File: src/rtl/mcu_pkg.sv
// Shared types and encodings for the multicycle RV32I control unit.
// States, datapath mux selects, ALU operations and opcodes.
package mcu_pkg;

   typedef enum logic [3:0] {
      S_FETCH,
      S_DECODE,
      S_MEMADR,
      S_MEMREAD,
      S_MEMWB,
      S_MEMWRITE,
      S_EXECR,
      S_EXECI,
      S_UPPER,
      S_ALUWB,
      S_BRANCH,
      S_JALRADR,
      S_JAL,
      S_TRAP
   } state_e;

   localparam logic [3:0] ALU_ADD  = 4'd0;
   localparam logic [3:0] ALU_SUB  = 4'd1;
   localparam logic [3:0] ALU_AND  = 4'd2;
   localparam logic [3:0] ALU_OR   = 4'd3;
   localparam logic [3:0] ALU_XOR  = 4'd4;
   localparam logic [3:0] ALU_SLL  = 4'd5;
   localparam logic [3:0] ALU_SRL  = 4'd6;
   localparam logic [3:0] ALU_SRA  = 4'd7;
   localparam logic [3:0] ALU_SLT  = 4'd8;
   localparam logic [3:0] ALU_SLTU = 4'd9;

   localparam logic [2:0] IMM_I = 3'b000;
   localparam logic [2:0] IMM_S = 3'b001;
   localparam logic [2:0] IMM_B = 3'b010;
   localparam logic [2:0] IMM_U = 3'b011;
   localparam logic [2:0] IMM_J = 3'b100;

   localparam logic [1:0] RES_ALUOUT = 2'b00;
   localparam logic [1:0] RES_DATA   = 2'b01;
   localparam logic [1:0] RES_ALURES = 2'b10;

   localparam logic [1:0] SRCA_PC    = 2'b00;
   localparam logic [1:0] SRCA_OLDPC = 2'b01;
   localparam logic [1:0] SRCA_RD1   = 2'b10;
   localparam logic [1:0] SRCA_ZERO  = 2'b11;

   localparam logic [1:0] SRCB_RD2  = 2'b00;
   localparam logic [1:0] SRCB_IMM  = 2'b01;
   localparam logic [1:0] SRCB_FOUR = 2'b10;

   localparam logic [6:0] OP_LOAD   = 7'b0000011;
   localparam logic [6:0] OP_STORE  = 7'b0100011;
   localparam logic [6:0] OP_R      = 7'b0110011;
   localparam logic [6:0] OP_I      = 7'b0010011;
   localparam logic [6:0] OP_BRANCH = 7'b1100011;
   localparam logic [6:0] OP_JAL    = 7'b1101111;
   localparam logic [6:0] OP_JALR   = 7'b1100111;
   localparam logic [6:0] OP_LUI    = 7'b0110111;
   localparam logic [6:0] OP_AUIPC  = 7'b0010111;

   localparam logic [6:0] F7_ALT = 7'b0100000;

   function automatic logic [2:0] imm_src(input logic [6:0] op);
      unique case (op)
         OP_STORE:         imm_src = IMM_S;
         OP_BRANCH:        imm_src = IMM_B;
         OP_LUI, OP_AUIPC: imm_src = IMM_U;
         OP_JAL:           imm_src = IMM_J;
         default:          imm_src = IMM_I;
      endcase
   endfunction

endpackage

File: src/rtl/alu_decoder.sv
// ALU operation select from control state and instruction fields.
// Only EXECR/EXECI/BRANCH pick non-add operations.
module alu_decoder
   import mcu_pkg::*;
(
   input  state_e      state,
   input  logic [2:0]  funct3,
   input  logic [6:0]  funct7,
   output logic [3:0]  alu_ctl
);

   logic alt;
   logic is_r;

   assign alt  = (funct7 == F7_ALT);
   assign is_r = (state == S_EXECR);

   // funct3 map; sub only exists for register-register ops
   always_comb begin
      alu_ctl = ALU_ADD;
      case (state)
         S_EXECR, S_EXECI: begin
            unique case (funct3)
               3'b000: alu_ctl = (is_r && alt) ? ALU_SUB : ALU_ADD;
               3'b001: alu_ctl = ALU_SLL;
               3'b010: alu_ctl = ALU_SLT;
               3'b011: alu_ctl = ALU_SLTU;
               3'b100: alu_ctl = ALU_XOR;
               3'b101: alu_ctl = alt ? ALU_SRA : ALU_SRL;
               3'b110: alu_ctl = ALU_OR;
               3'b111: alu_ctl = ALU_AND;
            endcase
         end
         S_BRANCH: alu_ctl = ALU_SUB;
         default:  alu_ctl = ALU_ADD;
      endcase
   end

endmodule

File: src/rtl/multicycle_control_unit.sv
// Multicycle RV32I control FSM over a shared memory with ready handshake.
// Moore outputs per state, qualified by mem_ready and branch outcome.
module multicycle_control_unit
   import mcu_pkg::*;
#(
   parameter bit EXT_BRANCH = 1'b1,
   parameter bit TRAP_HALT  = 1'b1,
   parameter int ALU_CTRL_W = 4
) (
   input  logic                  clk,
   input  logic                  rst_n,
   input  logic [6:0]            op,
   input  logic [2:0]            funct3,
   input  logic [6:0]            funct7,
   input  logic                  Zero,
   input  logic                  Lt,
   input  logic                  Ltu,
   input  logic                  mem_ready,
   output logic                  mem_req,
   output logic                  AdrSrc,
   output logic                  IRWrite,
   output logic                  PCWrite,
   output logic                  MemWrite,
   output logic                  RegWrite,
   output logic [1:0]            ResultSrc,
   output logic [1:0]            ALUSrcA,
   output logic [1:0]            ALUSrcB,
   output logic [ALU_CTRL_W-1:0] ALUControl,
   output logic [2:0]            ImmSrc,
   output logic                  illegal,
   output logic                  retire
);

   state_e     state_q, state_d;
   logic [3:0] alu_ctl;
   logic       br_legal;
   logic       taken;

   alu_decoder u_alu_dec (
      .state   (state_q),
      .funct3  (funct3),
      .funct7  (funct7),
      .alu_ctl (alu_ctl)
   );

   // beq is always legal; the rest need EXT_BRANCH and exclude 010/011
   assign br_legal = (funct3 == 3'b000) ||
                     (EXT_BRANCH && (funct3[2:1] != 2'b01));

   assign ALUControl = rst_n ? ALU_CTRL_W'(alu_ctl) : '0;

   // State register; reset returns straight to FETCH
   always_ff @(posedge clk or negedge rst_n) begin
      if (!rst_n) state_q <= S_FETCH;
      else        state_q <= state_d;
   end

   // Next-state sequencing
   always_comb begin
      state_d = state_q;
      case (state_q)
         S_FETCH:    if (mem_ready) state_d = S_DECODE;
         S_DECODE: begin
            case (op)
               OP_LOAD, OP_STORE: state_d = S_MEMADR;
               OP_R:              state_d = S_EXECR;
               OP_I:              state_d = S_EXECI;
               OP_BRANCH:         state_d = br_legal ? S_BRANCH : S_TRAP;
               OP_JAL:            state_d = S_JAL;
               OP_JALR:           state_d = (funct3 == 3'b000) ? S_JALRADR
                                                               : S_TRAP;
               OP_LUI, OP_AUIPC:  state_d = S_UPPER;
               default:           state_d = S_TRAP;
            endcase
         end
         S_MEMADR:   state_d = (op == OP_LOAD) ? S_MEMREAD : S_MEMWRITE;
         S_MEMREAD:  if (mem_ready) state_d = S_MEMWB;
         S_MEMWRITE: if (mem_ready) state_d = S_FETCH;
         S_EXECR, S_EXECI, S_UPPER: state_d = S_ALUWB;
         S_JALRADR:  state_d = S_JAL;
         S_JAL:      state_d = S_ALUWB;
         S_TRAP:     if (!TRAP_HALT) state_d = S_FETCH;
         default:    state_d = S_FETCH;
      endcase
   end

   // Branch outcome from ALU flags of rs1 - rs2
   always_comb begin
      taken = 1'b0;
      case (funct3)
         3'b000:  taken = Zero;
         3'b001:  taken = !Zero;
         3'b100:  taken = Lt;
         3'b101:  taken = !Lt;
         3'b110:  taken = Ltu;
         3'b111:  taken = !Ltu;
         default: taken = 1'b0;
      endcase
   end

   // Per-state datapath controls, all gated off while in reset
   always_comb begin
      mem_req   = 1'b0;
      AdrSrc    = 1'b0;
      IRWrite   = 1'b0;
      PCWrite   = 1'b0;
      MemWrite  = 1'b0;
      RegWrite  = 1'b0;
      ResultSrc = RES_ALUOUT;
      ALUSrcA   = SRCA_PC;
      ALUSrcB   = SRCB_RD2;
      ImmSrc    = imm_src(op);
      illegal   = 1'b0;
      retire    = 1'b0;
      case (state_q)
         S_FETCH: begin
            mem_req   = 1'b1;
            ALUSrcB   = SRCB_FOUR;
            ResultSrc = RES_ALURES;
            IRWrite   = mem_ready;
            PCWrite   = mem_ready;
         end
         S_DECODE: begin
            ALUSrcA = SRCA_OLDPC;
            ALUSrcB = SRCB_IMM;
         end
         S_MEMADR, S_EXECI, S_JALRADR: begin
            ALUSrcA = SRCA_RD1;
            ALUSrcB = SRCB_IMM;
         end
         S_MEMREAD: begin
            mem_req = 1'b1;
            AdrSrc  = 1'b1;
         end
         S_MEMWB: begin
            ResultSrc = RES_DATA;
            RegWrite  = 1'b1;
            retire    = 1'b1;
         end
         S_MEMWRITE: begin
            mem_req  = 1'b1;
            AdrSrc   = 1'b1;
            MemWrite = mem_ready;
            retire   = mem_ready;
         end
         S_EXECR: ALUSrcA = SRCA_RD1;
         S_UPPER: begin
            ALUSrcA = (op == OP_LUI) ? SRCA_ZERO : SRCA_OLDPC;
            ALUSrcB = SRCB_IMM;
         end
         S_ALUWB: begin
            RegWrite = 1'b1;
            retire   = 1'b1;
         end
         S_BRANCH: begin
            ALUSrcA = SRCA_RD1;
            PCWrite = taken;
            retire  = 1'b1;
         end
         S_JAL: begin
            ALUSrcA = SRCA_OLDPC;
            ALUSrcB = SRCB_FOUR;
            PCWrite = 1'b1;
         end
         S_TRAP:  illegal = 1'b1;
         default: ;
      endcase
      if (!rst_n) begin
         mem_req   = 1'b0;
         AdrSrc    = 1'b0;
         IRWrite   = 1'b0;
         PCWrite   = 1'b0;
         MemWrite  = 1'b0;
         RegWrite  = 1'b0;
         ResultSrc = 2'b00;
         ALUSrcA   = 2'b00;
         ALUSrcB   = 2'b00;
         ImmSrc    = 3'b000;
         illegal   = 1'b0;
         retire    = 1'b0;
      end
   end

endmodule
File: config.mk
export PLATFORM = ihp-sg13g2
export DESIGN_NAME = multicycle_control_unit
export DESIGN_NICKNAME = d
export VERILOG_FILES = /design/src/rtl/mcu_pkg.sv /design/src/rtl/alu_decoder.sv /design/src/rtl/multicycle_control_unit.sv
export SDC_FILE = /design/constraint.sdc
export NUM_CORES = 1
export LEC_CHECK = 0
export ABC_AREA = 1
export BUFFER_PORTS_ARGS = -buffer_cell sg13g2_buf_4
export CAP_MARGIN = 20
export CORE_AREA = 20 20 83 86
export DETAILED_ROUTE_END_ITERATION = 6
export DIE_AREA = 0 0 103 106
export PLACE_DENSITY = 0.66
export SYNTH_ARGS = -nofsm -noshare
export SYNTH_HDL_FRONTEND = slang
export SYNTH_HIERARCHICAL = 1
export SYNTH_SLANG_ARGS = --single-unit
File: constraint.sdc
create_clock -name clk -period 1.2 [get_ports clk]
set_input_delay 0.12 -clock clk [delete_from_list [all_inputs] [get_ports clk]]
set_output_delay 0.12 -clock clk [all_outputs]
set_load 0.005 [all_outputs]
# Word-level counts from Yosys, hierarchy flattened
# Index checks and enable logic that the tools add are counted.
[word_totals]
output_inout_bits = 21
ff_bits = 4
wordCells = 95
inputBits = 23
[classes]
n_reduce_logical = 20
bitwise_logic = 1
mux = 39
n_eq_ne = 34
[op_table]
columns = ["operator", "count"]
rows = [
  ["$pmux W4 S8", 2],
  ["$eq A7 B6 Y1 const B", 4],
  ["$pmux W4 S7", 1],
  ["$eq A4 B4 Y1 const B", 6],
  ["$eq A7 B7 Y1 const B", 3],
  ["$eq A4 B3 Y1 const B", 4],
  ["$mux W1", 16],
  ["$mux W4", 4],
  ["$eq A7 B5 Y1 const B", 2],
  ["$reduce_or A2 Y1", 7],
  ["$eq A3 B3 Y1 const B", 4],
  ["$mux W3", 4],
  ["$pmux W3 S4", 1],
  ["$reduce_or A5 Y1", 2],
  ["$eq A4 B2 Y1 const B", 2],
  ["$mux W2", 4],
  ["$pmux W2 S2", 2],
  ["$pmux W4 S2", 1],
  ["$eq A7 B2 Y1 const B", 1],
  ["$eq A3 B2 Y1 const B", 2],
  ["$ne A2 B2 Y1 const B", 3],
  ["$pmux W1 S6", 1],
  ["$pmux W2 S3", 1],
  ["$reduce_or A3 Y1", 2],
  ["13 further kinds", 15],
]

# Longest topological paths before layout
# Gate-level depths: netlist (run 1).
[logic_depth]
word_depth = 6
ltp_mapped = 9
mapped_depth_nobuf = 9

# By module
# Netlist (run 1), hierarchy kept.
[modules_own_cells]
columns = ["mod", "seq_area_each_um2", "instances", "area_per_inst_um2", "cells_per_inst"]
rows = [
  ["multicycle_control_unit", 196.0, 1, 1280.9, 135],
  ["alu_decoder", 0.0, 1, 239.5, 29],
]

# Least setup slack after synthesis (run 1)
# OpenSTA, ideal clock, no wires.
[synth_path]
path_type = "register to register"
start = "register state_q[3]"
end = "register state_q[2]"
arrival_ps = 753
setup_time_ps = 122
path_buffers = 0
setup_slack_ps = 325
t_required_ps = 1078
synth_period_minus_slack_ps = 875
path_stages_with_launch = 9
cell_sequence = "dfrbpq_1 -> inv_4 -> nand2_2 -> nand2b_2 -> nand3_1 -> nand2_2 -> nand2_2 -> nor2_1 -> a21oi_1"
[synth_between]
elab_chain_len = 3
word_cells_on_any_way = 18
classes_between = "eq/ne (13); mux (1); bitwise (1); reduce/logical (3)"
[synth_lines]
columns = ["item", "line_no", "rtl"]
rows = [
  ["start: declaration", "multicycle_control_unit.sv:34", "state_e state_q, state_d;"],
  ["start signal: assignment", "multicycle_control_unit.sv:55", "else state_q <= state_d;"],
  ["$eq A4 B4 Y1 (tied with other cells)", "multicycle_control_unit.sv:61", "case (state_q)"],
  ["$reduce_or A4 Y1 (no source line) (tied with other cells)", "--", ""],
  ["$pmux W4 S8 / $reduce_and A4 Y1 (equally long branches)", "--", ""],
]
# Several ways; a longest one is shown, not always the timed one.
# A chain may end at the register's enable or synchronous reset.

# Final worst setup path (run 1)
[layout_path]
start = "register state_q[0]"
end = "output port retire"
[layout_between]
elab_chain_len = 4
word_cells_on_any_way = 7
classes_between = "eq/ne (4); mux (2); reduce/logical (1)"
[layout_lines]
columns = ["item", "line_no", "rtl"]
rows = [
  ["$eq A4 B4 Y1 / $eq A4 B3 Y1 (equally long branches)", "multicycle_control_unit.sv:115", "case (state_q)"],
  ["$reduce_or A3 Y1 (no source line)", "--", ""],
  ["$pmux W1 S2 *", "multicycle_control_unit.sv:115", ""],
  ["$mux W1 *", "multicycle_control_unit.sv:168", "if (!rst_n) begin"],
  ["end: declaration", "multicycle_control_unit.sv:31", "output logic retire"],
]
# Mark *: on every way between the ends. The rest lies on a longest branch, timed or not.

==> metrics.md, run 1 <==
| Metric | Value |
|---|---|
| Run status | `completed` |
| Antenna viol nets, final | `0` |
| Seq/Total Area, Yosys | `0.1289` |
| Final setup viols | `0` |
| Simple-gate share of the synthesized area | `0.5883` |
| Crit path DAT | `0.98 ns` |
| Hold Path Class | `in -> reg` |
| Crit path kind | `reg -> out` |
| Layout Area Growth over Synthesis | `45.94%` |
| Placed cells | `approximately 210` |
| Period utilisation layout | `0.9178` |
| Fillers | `~240` |
| Synth cell types | `26` |
| Synth top area share | `0.1432` |
| Yosys warns | `4` |
| Pins over their fanout limit | `0` |
| CP Launch Point | `state_q[0]` |
| HPWL Detailed | `around 3700 um` |
| CTS sink cnt | `4` |
| Worst Setup End Kind | `output pin` |
| Clk root buf | `buf_2` |
| Via Count | `roughly 1100` |
| Std cell rows | `16` |
| TNS Setup | `0 ns` |
| Synth area leaders | `nand2_1, dfrbpq_1, nor2_1` |
| DRT Pass-1 Iters | `4` |
| Diodes inserted | `0` |
| Main combinational cell family by area after synthesis | `simple AND/OR/NAND/NOR gates` |
| Final WL | `approximately 4200 um` |
| Routability cong. | `approximately 0.53` |
| Final instance area | `2219 um^2` |
| Post-synthesis mux area share | `0` |
| Max-Cap Viols | `0` |
| CTS H-tree lvls | `1` |
| Clk slew on worst S/H paths | `0.03 ns` |
| Largest registers | `state_q x4` |
| Avg Inst Size Synth | `slightly above 9 um^2` |
| Power Density | `roughly 150 nW/um^2` |
| Net Sw Frac | `0.2218` |
| Worst Path Max Fanout | `7` |
| First-pass GRT wire length | `~6700 um` |
| CTS buffer count | `3` |
| Fin. Hold Viols | `0` |
| DRT iter0 DRCs | `48` |
| Final layout net count | `about 240` |
| Register name with the most flops | `state_q` |
| Critical Path RT | `~1.1 ns` |
| Die width | `~100 um` |
| Clock group share of total power | `0.236` |
| Initial Util | `0.4029` |
| VDD IR max | `about 3.7 mV` |
| Number of global-route vias before repair | `approximately 1100` |
| DR vias/cell | `about 5.1` |
| Port bufs | `43` |
| Ratio of cells with drive above 1 in the final layout | `0.3505` |
| Max FFs per register | `4` |
| Tap Cells | `0` |
| Crit path time final | `1.101 ns` |
| Gr usage total | `0.05433` |
| Area leader, netlist | `nand2_1` |
| Syn Std Cell Area | `1520 um^2` |
| Xor/xnor share of the synthesized area | `0.009547` |
| Synth Register Bits | `4` |
| Die Span Y | `roughly 110 um` |
| Net Count, Synth | `roughly 190` |
| Largest net degree at the start of global routing | `9` |
| Proportion of power drawn by combinational gates | `0.276` |
| Maximum root-to-sink buffer count | `2` |
| Slew Limit Fails | `0` |
| Fmax | `about 900 MHz` |
| Total gr overflow | `0` |
| Internal power | `266.3 uW` |
| Worst Min Path Start | `op[4]` |
| Net Sw Power | `75.92 uW` |
| Seq pwr share | `0.487` |
| Post-DP Area | `2159 um^2` |
| Layout Skew | `roughly 0.0033 ns` |
| Post-synthesis compound-gate area fraction | `0.1420` |
| Worst Tran Pin Value | `roughly 0.20 ns` |
| Relative slew slack | `0.9187` |
| Non-filler cells, final | `214` |
| Num ports | `44` |
| WL/cell | `19.55 um` |
| Startpoint types | `flip-flop` |
| RSZ-0062 raised after global routing | `false` |
| Lkg Pwr | `109.2 nW` |
| Worst flop-to-flop path startpoint | `state_q[3]` |
| Core area | `about 3800 um^2` |
| Initial antenna violation count | `0` |
| Drc violations | `0` |
| Die ar. | `between 10000 and 15000 um^2` |
| Post-route total power | `roughly 340 uW` |
| Post-Syn Instances | `164` |
| Worst skew pair latency | `~0.13 ns` |
| Hold_buf cts | `0` |
| CTS tree | `built` |
==> per-stage QoR <==
step	setup slack, ns	utilization	hold WS (ns)
floorplan	0.3250	-	0.2170
global placement	0.1883	0.5721	0.4013
detailed placement	0.1693	0.5721	0.4052
CTS	0.008778	0.5793	0.3024
global route	0.006079	0.5880	0.3273
finish	0.09865	0.5880	0.2894
==> metal layers <==
metal	vias up	wire length, um	GRT usage
Metal1	617	-	-
Metal2	469	2546	0.1503
Metal3	10	1590	0.07801
Metal4	0	47	0
Metal5	-	0	0
==> cell families (layout without fill, tap and decap cells) <==
group / count (synthesis) / in the layout
DFF: 4 / 4
xor gates and xnor gates: 1 / 1
and+or+nand+nor: 103 / 103
buffers and inverters: 33 / 83
AOI/OAI and AO/OA: 23 / 23
==> cells in the final DEF (no fill, tap or decap) <==
master / instances
a221oi_1: 1
nor3_2: 1
buf_1: 6
nand2b_2: 1
nand2_1: 30
inv_2: 3
a21oi_1: 14
nand2_2: 6
nor2_1: 21
xnor2_1: 1
and3_1: 1
nor4_1: 1
inv_4: 2
a22oi_1: 1
and2_1: 2
buf_2: 3
nor2_2: 11
nand3_1: 14
nor3_1: 3
buf_4: 43
nor2b_1: 4
inv_1: 26
dfrbpq_2: 4
nand4_1: 2
nor2b_2: 1
nand3b_1: 2
nand2b_1: 3
o21ai_1: 7
==> power by group through the flow <==
| stage | clock network (mW) | logic, mW | registers [mW] |
|---|---|---|---|
| finish | 0.0809 | 0.0946 | 0.167 |
| detailed placement | 0 | 0.0949 | 0.167 |
| global placement | 0 | 0.0934 | 0.167 |
| floorplan | 0 | 0.0333 | 0.167 |
| CTS | 0.0830 | 0.0953 | 0.166 |
| global route | 0.0925 | 0.104 | 0.167 |
==> worst paths after layout <==
check	to	slack, ns	depth (start not counted)
setup / recovery	retire	0.1	6
hold / removal	state_q[1]	0.29	4
setup reg to reg	state_q[2]	0.28	8
hold reg to reg	state_q[0]	0.38	2
max in group asynchronous	state_q[0]	0.79	2
min in group asynchronous	state_q[1]	0.39	2
==> final cells by class <==
| type | instances | area, um^2 | area share |
|---|---|---|---|
| inverters | 31 | 185.1 | 0.08340 |
| repair buffers | 49 | 667.7 | 0.3009 |
| multi-input cells | 127 | 1136 | 0.5119 |
| flip-flops and latches | 4 | 203.2 | 0.09158 |
| clock buffers | 3 | 27.22 | 0.01226 |
==> repair_timing <==
item,in CTS,in global routing
gates resized for setup,0,7
setup endpoints to repair,0,8
setup buffers,0,2
hold endpoints to repair,0,0
==> cells in the mapped netlist, drive strengths merged <==
cell / n
a22oi: 1
inv: 31
nand3: 14
a221oi: 1
buf: 2
nand2: 36
and2: 2
nor2: 32
nor2b: 5
nand2b: 4
dfrbpq: 4
nand4: 2
xnor2: 1
o21ai: 7
nor4: 1
nor3: 4
a21oi: 14
nand3b: 2
and3: 1
==> critical path, stage by stage (launching register included) <==
cell and delay, ns:
dfrbpq_2 0.24, inv_2 0.06, nor2_2 0.10, nand2b_2 0.08
nor3_1 0.15, nand3b_1 0.12, buf_4 0.10
Power figures use the tool's default switching activity.
==> inputs of run 2 (changes only) <==
Settings changed: REMOVE_ABC_BUFFERS set to 1.
Clock period 1.2 ns to 1.03 ns, I/O delays scaled along.
==> metrics.md, run 2 (synthesized netlist as in run 1, its figures left out) <==
| Metric | Value |
|---|---|
| Core area | `3774 um^2` |
| TNS Setup | `-0.1861 ns` |
| RSZ-0062 raised after global routing | `true` |
| Relative slew slack | `0.9229` |
| Clock group share of total power | `0.242` |
| Seq pwr share | `0.481` |
| Power Density | `161.5 nW/um^2` |
| Port bufs | `43` |
| Clk root buf | `buf_2` |
| Fillers | `210` |
| Diodes inserted | `0` |
| Layout Skew | `0.005214 ns` |
| Die Span Y | `106 um` |
| DR vias/cell | `about 5.3` |
| Proportion of power drawn by combinational gates | `0.277` |
| Pre-CTS WS | `slightly below 0.02 ns` |
| Run status | `complete, but fails checks` |
| CTS H-tree lvls | `1` |
| Ratio of cells with drive above 1 in the final layout | `0.4153` |
| Largest net degree at the start of global routing | `9` |
| Number of global-route vias before repair | `1144` |
| Maximum root-to-sink buffer count | `2` |
| Initial antenna violation count | `0` |
| Slew Limit Fails | `0` |
| HPWL Detailed | `3619 um` |
| Final WL | `roughly 4800 um` |
| Tap Cells | `0` |
| Metal4 Wirelength | `about 170 um` |
| Crit path time final | `around 1.1 ns` |
| Clk slew on worst S/H paths | `about 0.03 ns` |
| Slowest CP cell | `dfrbpq_2` |
| Worst setup margin | `-0.04751 ns` |
| Post-route total power | `roughly 400 uW` |
| Final setup viols | `7` |
| Non-filler cells, final | `~240` |
| Worst Setup End Kind | `output pin` |
| Startpoint types | `flip-flop` |
| Most frequent cells in the layout | `buf_4, nand2_1, buf_1` |
| Final instance area | `2498 um^2` |
| Hold_buf cts | `0` |
| Hold Path Class | `in -> reg` |
| Lkg Pwr | `about 99 nW` |
| Num ports | `44` |
| VDD IR max | `1.672 mV` |
| Metal4 usage | `0` |
| Register name with the most flops | `state_q` |
| Crit path kind | `reg -> out` |
| Internal power | `309.7 uW` |
| Max-Cap Viols | `0` |
| Failing checks | `negative setup slack` |
| CTS tree | `built` |
| Worst skew pair latency | `approximately 0.14 ns` |
| Min Hold Slack | `between 0.2 and 0.25 ns` |
| Crit path DAT | `between 0.9 and 1 ns` |
| Die width | `~100 um` |
| Metal2 wire length | `2740 um` |
| Worst Path Max Fanout | `5` |
| DRT iter0 DRCs | `41` |
| CTS sink cnt | `4` |
| Post-DP Area | `about 2200 um^2` |
| Std cell rows | `16` |
| First-pass GRT wire length | `approximately 6900 um` |
| Routability cong. | `just over 0.5` |
| Final core utilization | `0.6620` |
| Max FFs per register | `4` |
| Most common cell after layout, fill and taps aside | `buf_4` |
| Net Sw Frac | `0.2321` |
| Metal3 GRT Util | `0.08229` |
| WL/cell | `approximately 20 um` |
| Most Crowded Layer GR | `Metal2` |
| Worst Tran Pin Value | `0.1934 ns` |
| Initial Util | `0.4029` |
| Drc violations | `0` |
| Largest registers | `state_q x4` |
| Net Sw Power | `roughly 94 uW` |
| Antenna viol nets, final | `0` |
| DRT Pass-1 Iters | `4` |
| Fin. Hold Viols | `0` |
| Metal2 track demand over resource | `0.1517` |
| Placed cells | `212` |
| Crit-path cells | `buf_8 -> inv_4 -> nor2b_2 -> nand2_2 -> buf_1 -> nor2_2 -> nand2_1 -> inv_2 -> buf_8` |
| Final layout net count | `261` |
| DR WL Metal3 | `1918 um` |
| Via Count | `1253` |
| CTS buffer count | `3` |
| CP peak stage delay | `approximately 0.23 ns` |
| Layout Area Growth over Synthesis | `64.32%` |
| Critical Path RT | `between 0.9 and 1 ns` |
| Total gr overflow | `0` |
| Gr usage total | `0.05587` |
| Period utilisation layout | `1.046` |
| Fmax | `928.1 MHz` |
| Pins over their fanout limit | `0` |
| Die ar. | `10920 um^2` |
| Most Frequent Cell on Critical Path | `buf_8` |
[run 2: cell count changes in the layout (fill, tap and decap cells not counted), moves of 4 or more]
cell and change:
buf_1 +16, inv_1 -6, nor2_1 -6, nor2_2 +6, buf_2 +5, buf_8 +5, inv_2 +5, buf_4 -4
[run 2: per-layer routing]
metal | vias to the layer above | part of all wire
Metal1 | 664 | -
Metal2 | 552 | 0.57
Metal3 | 37 | 0.40
Metal5 | - | 0
Metal4 | 0 | 0.035
[run 2: worst paths after layout]
kind	start	end	slack, ns	cells past startpoint
worst max-delay path	state_q[3]	ALUControl[2]	-0.05	9
worst min-delay path	op[4]	state_q[1]	0.23	4
worst max register to register	state_q[3]	state_q[2]	0.05	8
worst min register to register	state_q[0]	state_q[0]	0.43	3
max in group asynchronous	rst_n	state_q[2]	0.64	2
min in group asynchronous	rst_n	state_q[3]	0.36	2
[run 2: final cells by class]
| cell class | instances | area, um^2 | area share |
|---|---|---|---|
| clock buffers | 3 | 27.22 | 0.01089 |
| inverters | 31 | 199.6 | 0.07988 |
| multi-input cells | 127 | 1179 | 0.4720 |
| flip-flops and latches | 4 | 203.2 | 0.08134 |
| repair buffers | 71 | 889.1 | 0.3558 |
[run 2: timing repair]
item	4_1_cts	5_1_grt
endpoints found under the setup margin	13	14
cloned	0	0
pin swaps	3	10
gates resized for setup	14	20
setup buffers	7	14
[run 2: critical path: cells and delay by family, from the launching register on]
family | cells | cell delay, ns
buf+inv | 5 | 0.31
flops | 1 | 0.23
simple gates | 4 | 0.30
[run 2: power by group through the flow]
stage	combinational (mW)	clock, mW	sequential, mW
2_1_floorplan	0.0381	0	0.195
3_3_place_gp	0.107	0	0.195
3_5_place_dp	0.109	0	0.195
4_1_cts	0.111	0.0996	0.194
5_1_grt	0.122	0.110	0.194
6_report	0.112	0.0976	0.194
==> inputs of run 3 (changes only) <==
Settings changed: PLACE_DENSITY 0.66 to unset, SYNTH_HIERARCHICAL 1 to unset.
==> metrics.md, run 3 <==
| Metric | Value |
|---|---|
| Run status | `complete, but fails checks` |
| Failing checks | `negative setup slack` |
| Main combinational cell family by area after synthesis | `simple AND/OR/NAND/NOR gates` |
| Xor/xnor share of the synthesized area | `0.01990` |
| Syn Std Cell Area | `around 1500 um^2` |
| Initial antenna violation count | `0` |
| Routability cong. | `0.5573` |
| Antenna viol nets, final | `0` |
| Synth cell types | `29` |
| Layout Skew | `0.001509 ns` |
| Via Count | `1171` |
| Post-synthesis mux area share | `0` |
| Critical Path RT | `approximately 0.93 ns` |
| Max FFs per register | `4` |
| CP peak stage delay | `0.21 ns` |
| Largest net degree at the start of global routing | `9` |
| CTS sink cnt | `4` |
| First-pass GRT wire length | `~7100 um` |
| Crit path time final | `roughly 1.1 ns` |
| Hold Path Class | `in -> async` |
| Fin. Hold Viols | `0` |
| Std cell rows | `16` |
| Core area | `3774 um^2` |
| Fillers | `roughly 220` |
| Die width | `about 100 um` |
| CP delay by family, top | `simple AND/OR/NAND/NOR gates` |
| Simple-gate share of the synthesized area | `0.5983` |
| DR vias/cell | `5.251` |
| Slew Limit Fails | `0` |
| R2R setup slack | `0.06 ns` |
| DRT Pass-1 Iters | `4` |
| DRT iter0 DRCs | `about 60` |
| Fmax | `around 940 MHz` |
| Non-filler cells, final | `223` |
| Pre-CTS WS | `around 0.044 ns` |
| Worst skew pair latency | `about 0.13 ns` |
| Total gr overflow | `0` |
| Hold_buf cts | `0` |
| Port bufs | `43` |
| Worst Setup End Kind | `output pin` |
| Largest registers | `state_q x4` |
| Post-Syn Instances | `between 100 and 150` |
| Crit path kind | `reg -> out` |
| Crit-path cells | `buf_1 -> nor2_2 -> nand2_2 -> nor3_1 -> nand3b_1 -> buf_4` |
| Num ports | `44` |
| HPWL Detailed | `between 3000 and 4000 um` |
| Pins over their fanout limit | `0` |
| Yosys warns | `1` |
| Startpoint types | `flip-flop` |
| CTS tree | `built` |
| Worst Tran Pin Value | `0.1634 ns` |
| Initial Util | `0.3865` |
| Synth Register Bits | `4` |
| Avg Inst Size Synth | `9.790 um^2` |
| Synth top area share | `0.1343` |
| Power Density | `613.1 nW/um^2` |
| CTS H-tree lvls | `1` |
| Clk root buf | `buf_2` |
| Worst Path Max Fanout | `6` |
| Post-synthesis compound-gate area fraction | `0.1381` |
| Most frequent cells after synthesis | `nand2_1, nor2_1, inv_1, nor2_2, nor3_1` |
| Post-route total power | `1.483 mW` |
| Diodes inserted | `0` |
| Gr usage total | `0.05722` |
| Worst setup margin | `-0.03452 ns` |
| Area leader, netlist | `dfrbpq_1` |
| Die ar. | `10920 um^2` |
| CP bufs+invs | `2` |
| Most common cell after layout, fill and taps aside | `buf_4` |
| Maximum root-to-sink buffer count | `2` |
| Relative slew slack | `0.9349` |
| Placed cells | `200` |
| Final setup viols | `6` |
| Synth area leaders | `dfrbpq_1, nand2_1, nor2_1` |
| Clk slew on worst S/H paths | `about 0.03 ns` |
| Lkg Pwr | `about 100 nW` |
| Slowest CP cell | `dfrbpq_2` |
| VDD IR max | `around 13 mV` |
| Register name with the most flops | `state_q` |
| Drc violations | `0` |
| Number of global-route vias before repair | `roughly 1100` |
| Layout Area Growth over Synthesis | `65.80%` |
| Final layout net count | `around 250` |
| Ratio of cells with drive above 1 in the final layout | `0.4484` |
| Period utilisation layout | `1.034` |
| Tap Cells | `0` |
| RSZ-0062 raised after global routing | `true` |
| Most frequent cells in the layout | `buf_4, buf_1, nor2_1` |
| Min Hold Slack | `0.1831 ns` |
| CTS buffer count | `3` |
| Crit path DAT | `between 0.9 and 1 ns` |
| Max-Cap Viols | `0` |
| Die Span Y | `106 um` |
| Final WL | `around 4600 um` |
| Seq/Total Area, Yosys | `0.1343` |
| Top FF cell, synth | `dfrbpq_1` |
| WL/cell | `20.62 um` |
==> run 3: cell types whose count changed after synthesis, sizes merged, moves of 2 or more <==
cell / change
a21oi: -2
nand3: -4
nor3: +8
nand2: -5
nor2b: -2
inv: -7
==> run 3: path summary, 6_finish.rpt <==
kind / cells past startpoint / from / end
hold / removal: 1 / rst_n / state_q[0]
hold reg to reg: 2 / state_q[0] / state_q[0]
max in group asynchronous: 1 / rst_n / state_q[2]
setup / recovery: 6 / state_q[1] / retire
setup reg to reg: 8 / state_q[3] / state_q[2]
min in group clk: 4 / op[4] / state_q[1]
==> run 3: timing repair <==
action                     4_1_cts  5_1_grt
pin swaps                       10       17
resized for setup               15       12
setup buffers                   10       14
setup endpoints to repair       10       21
==> run 3: cell families (layout without fill, tap and decap cells) <==
logic type             after synthesis  count (layout)
flip-flops                           4               4
AND/OR/NAND/NOR                     98              98
AO/OA/AOI/OAI                       20              20
XOR/XNOR                             2               2
buffers and inverters               25              99
==> run 3: where the power goes <==
part / switching (mW) / internal (mW)
Combinational: 0.525 / 0.492
Sequential: 0.0603 / 0.312
Clock: 0.0360 / 0.0567
==> run 3: per-stage QoR <==
step / utilization / cell area (um^2) / TNS, ns
final: 0.6409 / 2419 / -0.1240
after global routing: 0.6409 / 2419 / -0.9825
after detailed placement: 0.5668 / 2139 / 0
after CTS: 0.6063 / 2288 / -0.1753
after floorplan: - / 1450 / 0
after global placement: 0.5668 / 2139 / 0
==> run 3: per-layer routing <==
metal   global-route usage  up-vias  routed length (um)
Metal4                   0        2                  86
Metal5                   0        -                   9
Metal1                   -      628                   -
Metal2              0.1614      522                2634
Metal3             0.07999       19                1867
==> run 3: final cells by class <==
type / count / area [um^2] / area share
flip-flops and latches: 4 / 203.2 / 0.08402
inverters: 24 / 159.7 / 0.06602
multi-input cells: 120 / 1163 / 0.4809
repair buffers: 72 / 865.5 / 0.3578
clock buffers: 3 / 27.22 / 0.01125
